==> src/rtl/prog_delay_pkg.sv <==
// Purpose  : shared helpers for the programmable delay line (select width, select clamping).
// Latency  : n/a (package only).
// Backpres.: n/a; the delay line has no ready path, only a freeze enable.
//
// Contents:
//   DEF_WIDTH / DEF_MAX_DELAY : default build parameters
//   sel_width()  : width of a select that can encode 0..MAX_DELAY
//   clamp_sel()  : maps a requested delay onto the legal range 1..MAX_DELAY
// The {valid, data} stage struct depends on WIDTH, so it is declared inside
// the top module and handed to the tap mux as a type parameter.
package prog_delay_pkg;

    localparam int DEF_WIDTH     = 8;
    localparam int DEF_MAX_DELAY = 16;

    function automatic int sel_width(input int max_delay);
        return $clog2(max_delay + 1);
    endfunction

    // 0 means "as short as possible", anything past the deepest tap means
    // "as deep as possible".
    function automatic int clamp_sel(input int sel, input int max_delay);
        if (sel == 0) begin
            return 1;
        end else if (sel > max_delay) begin
            return max_delay;
        end else begin
            return sel;
        end
    endfunction

endpackage : prog_delay_pkg

==> src/rtl/delay_tap_mux.sv <==
// Purpose  : MAX_DELAY:1 selection of one {valid, data} stage by the registered delay select.
// Latency  : combinational, 0 cycles.
// Backpres.: none; pure mux.
//
// Ports:
//   i_taps  : stage array, index 1 is the youngest word
//   i_sel   : registered delay (1..MAX_DELAY); any other code falls back to tap 1
//   o_stage : the selected stage
module delay_tap_mux #(
    parameter int  MAX_DELAY = 16,
    parameter int  SEL_W     = 5,
    parameter type stage_t   = logic [8:0]
) (
    input  stage_t           i_taps [1:MAX_DELAY],
    input  logic [SEL_W-1:0] i_sel,
    output stage_t           o_stage
);

    always_comb begin
        o_stage = i_taps[1];
        for (int k = 1; k <= MAX_DELAY; k++) begin
            if (i_sel == SEL_W'(k)) begin
                o_stage = i_taps[k];
            end
        end
    end

endmodule : delay_tap_mux

==> src/rtl/prog_delay_line.sv <==
// Purpose  : runtime-programmable, cycle-exact delay line for a WIDTH-bit bus with valid tracking.
// Latency  : sel_q enabled cycles (1..MAX_DELAY); valid_out masked for sel_q enabled cycles after a retune.
// Backpres.: no ready; i_en=0 freezes all state and holds the outputs.
//
// Optional feature macro: PROG_DELAY_SELERR_EN adds the sticky o_sel_err port.
//
// Ports:
//   i_clk        : clock, all state on the rising edge
//   i_rst        : synchronous active-high reset, dominates i_en
//   i_en         : advance enable
//   i_valid_in   : qualifier for i_data_in
//   i_data_in    : input word
//   i_delay_sel  : requested delay in enabled cycles (clamped to 1..MAX_DELAY)
//   o_valid_out  : qualifier for o_data_out
//   o_data_out   : delayed word
//   o_sel_err    : sticky out-of-range request flag (PROG_DELAY_SELERR_EN only)
module prog_delay_line
    import prog_delay_pkg::*;
#(
    parameter  int WIDTH     = DEF_WIDTH,
    parameter  int MAX_DELAY = DEF_MAX_DELAY,
    localparam int SEL_W     = sel_width(MAX_DELAY)
) (
    input  logic             i_clk,
    input  logic             i_rst,
    input  logic             i_en,
    input  logic             i_valid_in,
    input  logic [WIDTH-1:0] i_data_in,
    input  logic [SEL_W-1:0] i_delay_sel,
    output logic             o_valid_out,
    output logic [WIDTH-1:0] o_data_out
`ifdef PROG_DELAY_SELERR_EN
    ,
    output logic             o_sel_err
`endif
);

    typedef struct packed {
        logic             vld;
        logic [WIDTH-1:0] dat;
    } stage_t;

    localparam logic [SEL_W-1:0] SEL_MAX = SEL_W'(MAX_DELAY);
    localparam logic [SEL_W-1:0] SEL_ONE = SEL_W'(1);

    stage_t           r_tap [1:MAX_DELAY];
    logic [SEL_W-1:0] r_sel_q;
    logic [SEL_W-1:0] r_fill_cnt;

    logic [SEL_W-1:0] w_sel_clamped;
    logic             w_retune;
    stage_t           w_sel_stage;

    assign w_sel_clamped = SEL_W'(clamp_sel(int'(i_delay_sel), MAX_DELAY));
    assign w_retune      = (w_sel_clamped != r_sel_q);

    // Shift register, effective delay and refill counter.
    always_ff @(posedge i_clk) begin
        if (i_rst) begin
            for (int k = 1; k <= MAX_DELAY; k++) begin
                r_tap[k] <= '0;
            end
            r_sel_q    <= SEL_ONE;
            r_fill_cnt <= '0;
        end else if (i_en) begin
            r_tap[1] <= '{vld: i_valid_in, dat: i_data_in};
            for (int k = 2; k <= MAX_DELAY; k++) begin
                r_tap[k] <= r_tap[k-1];
            end
            r_sel_q <= w_sel_clamped;
            // A retune restarts the refill count: words already in the line
            // were timed for the old delay and must not surface as valid.
            if (w_retune) begin
                r_fill_cnt <= '0;
            end else if (r_fill_cnt != SEL_MAX) begin
                r_fill_cnt <= r_fill_cnt + SEL_ONE;
            end
        end
    end

    delay_tap_mux #(
        .MAX_DELAY (MAX_DELAY),
        .SEL_W     (SEL_W),
        .stage_t   (stage_t)
    ) u_tap_mux (
        .i_taps  (r_tap),
        .i_sel   (r_sel_q),
        .o_stage (w_sel_stage)
    );

    // Outputs depend only on registers; no combinational path from i_data_in.
    assign o_data_out  = w_sel_stage.dat;
    assign o_valid_out = w_sel_stage.vld && (r_fill_cnt >= r_sel_q);

`ifdef PROG_DELAY_SELERR_EN
    logic r_sel_err;
    logic w_sel_oor;

    assign w_sel_oor = (i_delay_sel == '0) || (i_delay_sel > SEL_MAX);

    always_ff @(posedge i_clk) begin
        if (i_rst) begin
            r_sel_err <= 1'b0;
        end else if (i_en && w_sel_oor) begin
            r_sel_err <= 1'b1;
        end
    end

    assign o_sel_err = r_sel_err;
`endif

endmodule : prog_delay_line
==> config.mk <==
export PLATFORM = asap7
export DESIGN_NAME = prog_delay_line
export DESIGN_NICKNAME = d
export VERILOG_FILES = /design/src/rtl/prog_delay_pkg.sv /design/src/rtl/delay_tap_mux.sv /design/src/rtl/prog_delay_line.sv
export SDC_FILE = /design/constraint.sdc
export NUM_CORES = 1
export LEC_CHECK = 0
export BUFFER_PORTS_ARGS = -buffer_cell BUFx4_ASAP7_75t_R
export CAP_MARGIN = 20
export CORE_MARGIN = 2
export CORE_UTILIZATION = 35
export CORNER = TC
export CTS_CLUSTER_DIAMETER = 30
export DETAILED_ROUTE_END_ITERATION = 8
export SLEW_MARGIN = 25
export SYNTH_ARGS = -nofsm -noshare
export SYNTH_HDL_FRONTEND = slang
export SYNTH_HIERARCHICAL = 1
export SYNTH_MINIMUM_KEEP_SIZE = 0
export SYNTH_SLANG_ARGS = --single-unit
==> constraint.sdc <==
# times in ps, capacitances in fF
create_clock -name i_clk -period 750 [get_ports i_clk]
set_input_delay 0 -clock i_clk [delete_from_list [all_inputs] [get_ports i_clk]]
set_output_delay 0 -clock i_clk [all_outputs]
set_load 5 [all_outputs]
==> impl_metrics.toml <==
[run_status]
status = "completed"

[global_route]
grt_pass1_vias = 6874
grt_pass1_wl_mm = 3.39
grt-ovfl-total = 0
grt_use_total_pct = 5.37
grt_start_max_net_pins = 172

[finish]
fin_area_um2 = 125
seq_area_um2 = 44.9
nFillCells = 1514
drive_gt1_share_pct = 38.7
areaGrowthSynthToFinish_pct = 11.0
final_util_pct = 40.0
multi_input_area_um2 = 55.1
layoutNonFillerInstCount = 1083
nets = 958
antennaDiodeCount = 0

[setup_path]
critPathLaunchType = "flip-flop"
endpoint_kind = "output pin"
cp.arrival_ps = 595
path_class = "flip-flop to output pin"
critPathMaxFanout = 12
worstPathRequired_ps = 750

[clocking]
cts-htree-levels = 4
clkLatencyLatePin_ps = 87
numCtsBuffers = 17
cts_setup_buffers = 0
cts_root_buf = "BUFx4"
hold_buffers = 52
clock_sinks = 154
clk_path_buf_depth = 2
cts_tree = "done"
cts-resized-gates = 0
path_clk_slew_ps = 17

[sta]
setup_violations = 0
drv_slew = 0
grt_setup_unrepaired = "false"
setup_tns_ps = 0
hold_viol_final = 0
timing.hold.ws_ps = 4.48
max_slew_margin_pct = 34.7
postLayoutSetupSlackWorst_ps = 155
max_slew.worst_pin.slew_ps = 209
skew_ps = 6.39
fin_crit_sh_pct = 79.4
max_freq_mhz = 1680
period_needed_ps = 595

[floorplan]
die_w_um = 22.0
core-area_um2 = 314
io_pins = 26
fp.dieH_um = 22.0
dieArea_um2 = 483
initial_core_util_pct = 36.0
rows = 65

[logic_synthesis]
async_reset_ff_share_pct = 0
ys_ff_latch = 154
yosysSeqAreaShare_pct = 39.7
synth_cell_type_count = 43
syn_area_per_cell_um2 = 0.126
synth_comb_area_leader = "compound AO/OA/AOI/OAI gates"
synth_area_leaders = "DFFHQNx1 40%, OA211x2 16%, NAND2x1 12%"
synthXorXnorAreaFrac_pct = 0.297
mappedNetlistArea_um2 = 113
yosysWarningCount = 33
synth_compound_area_share_pct = 29.9
synth_top_flop_cell = "DFFHQNx1"
synth-simple-area-share_pct = 18.6
synth_fp_nets = 915
synth_top_area_share_pct = 39.7
synth_area_leader_cell = "DFFHQNx1"
synth_common_cells = "164 x INVx1, 157 x OA211x2, 154 x DFFHQNx1, 154 x NAND2x1, 56 x BUFx2"
synth_most_common_cell = "INVx1"
syn_inst = 898
synthAdderAreaFrac_pct = 0

[pwr]
intPower_mw = 0.447
swShare_pct = 25.3
finalPower_mw = 0.599
power_frac_seq_pct = 45.2
power.leakage_nw = 108
clkPwrFrac_pct = 39.6
power_density_nw_per_um2 = 4780
ir_drop_mv = 1.57
p_sw_mw = 0.152
comb_power_share_pct = 15.2

[place]
dpl.cell_count = 988
place_hpwl_mm = 1.39
placed_area_um2 = 114
io_buffer_count = 25
globalplace.congestion = 0.539
pre_cts_slack_ps = 250

[detailed_routing]
dr.first_iter.drc_count = 254
final_antenna_net_count = 0
wirelength_mm = 2.16
drc = 0
vias_per_cell = 7.37
routedWlPerCell_um = 1.99
vias = 7985
drt_pass1_iterations = 4

[worst_hold_path]
hp-class = "input pin to flip-flop"

[flow_run]
maxCapViolCount = 0
## cells by family (layout without fill, tap and decap cells)
family,Yosys count,after routing
compound gates,276,276
xor+xnor,2,2
buf+inv,234,289
flops,154,154
simple gates,232,232
## path summary, 6_finish.rpt
kind,start,endpoint,slack (ps),depth (start not counted)
worst max-delay path,r_sel_q[2],o_valid_out,155,12
worst min-delay path,i_en,r_fill_cnt[1],4,5
worst max register to register,r_sel_q[1],r_fill_cnt[2],464,6
worst min register to register,r_tap[0],r_tap[0],75,2
## final cells by class
| cell class | count | area share [%] |
|---|---|---|
| inverters | 167 | 5.94 |
| repair buffers | 91 | 6.92 |
| clock buffers | 24 | 3.91 |
| multi-input cells | 510 | 43.9 |
| well taps | 130 | 3.02 |
| clock inverters | 7 | 0.465 |
| flip-flops and latches | 154 | 35.8 |
## routing by layer
metal / part of all wire [%] / global-route usage [%] / up-vias / routed length (um)
M7: 0 / 0 / - / 0
M6: 0 / 0 / 0 / 0
M5: 1.7 / 1.44 / 2 / 37
M4: 7.4 / 1.57 / 29 / 160
M3: 46 / 9.78 / 345 / 1000
M2: 44 / 13.4 / 4418 / 954
M1: - / - / 3191 / -
## worst max-delay path, cell delays in order (launching register included)
cell	delay [ps]
DFFHQNx1	75
INVx1	54
INVx1	42
AND4x1	72
NOR2x2	33
OA211x2	45
AO21x1	22
OA222x2	29
AO222x2	42
AO21x2	25
OA21x2	18
OA21x2	18
BUFx4	31
## state kept, by name (all words and copies together) (netlist names)
signal / cells
r_sel_q: 5
r_fill_cnt: 5
r_tap: 144
## placed cells by master, fill, tap and decap left out, types with 4 or more instances in the layout
| cell type | synthesis | routed |
|---|---|---|
| AO221x1 | 21 | 21 |
| AND3x1 | 5 | 5 |
| AND4x1 | 8 | 8 |
| AO21x1 | 29 | 29 |
| INVx1 | 164 | 163 |
| AO21x2 | 8 | 8 |
| NAND2x1 | 154 | 154 |
| OR2x2 | 11 | 11 |
| BUFx2 | 56 | 62 |
| OA21x2 | 14 | 14 |
| AO22x1 | 11 | 11 |
| NOR2x1 | 11 | 11 |
| BUFx24 | 0 | 4 |
| DFFHQNx1 | 154 | 154 |
| OR3x1 | 10 | 10 |
| BUFx10 | 0 | 22 |
| BUFx4 | 0 | 25 |
| AND2x2 | 17 | 17 |
| INVx3 | 2 | 8 |
| OA211x2 | 157 | 157 |
| AO222x2 | 18 | 18 |
| OA222x2 | 9 | 9 |
## power groups by stage
stage               clock network (mW)  logic (mW)  registers, mW
CTS                              0.240      0.0890          0.271
finish                           0.237      0.0911          0.271
detailed placement                   0      0.0842          0.278
floorplan                            0      0.0734          0.277
global placement                     0      0.0838          0.278
global route                     0.248      0.0960          0.271
(Power assumes the default switching activity.)
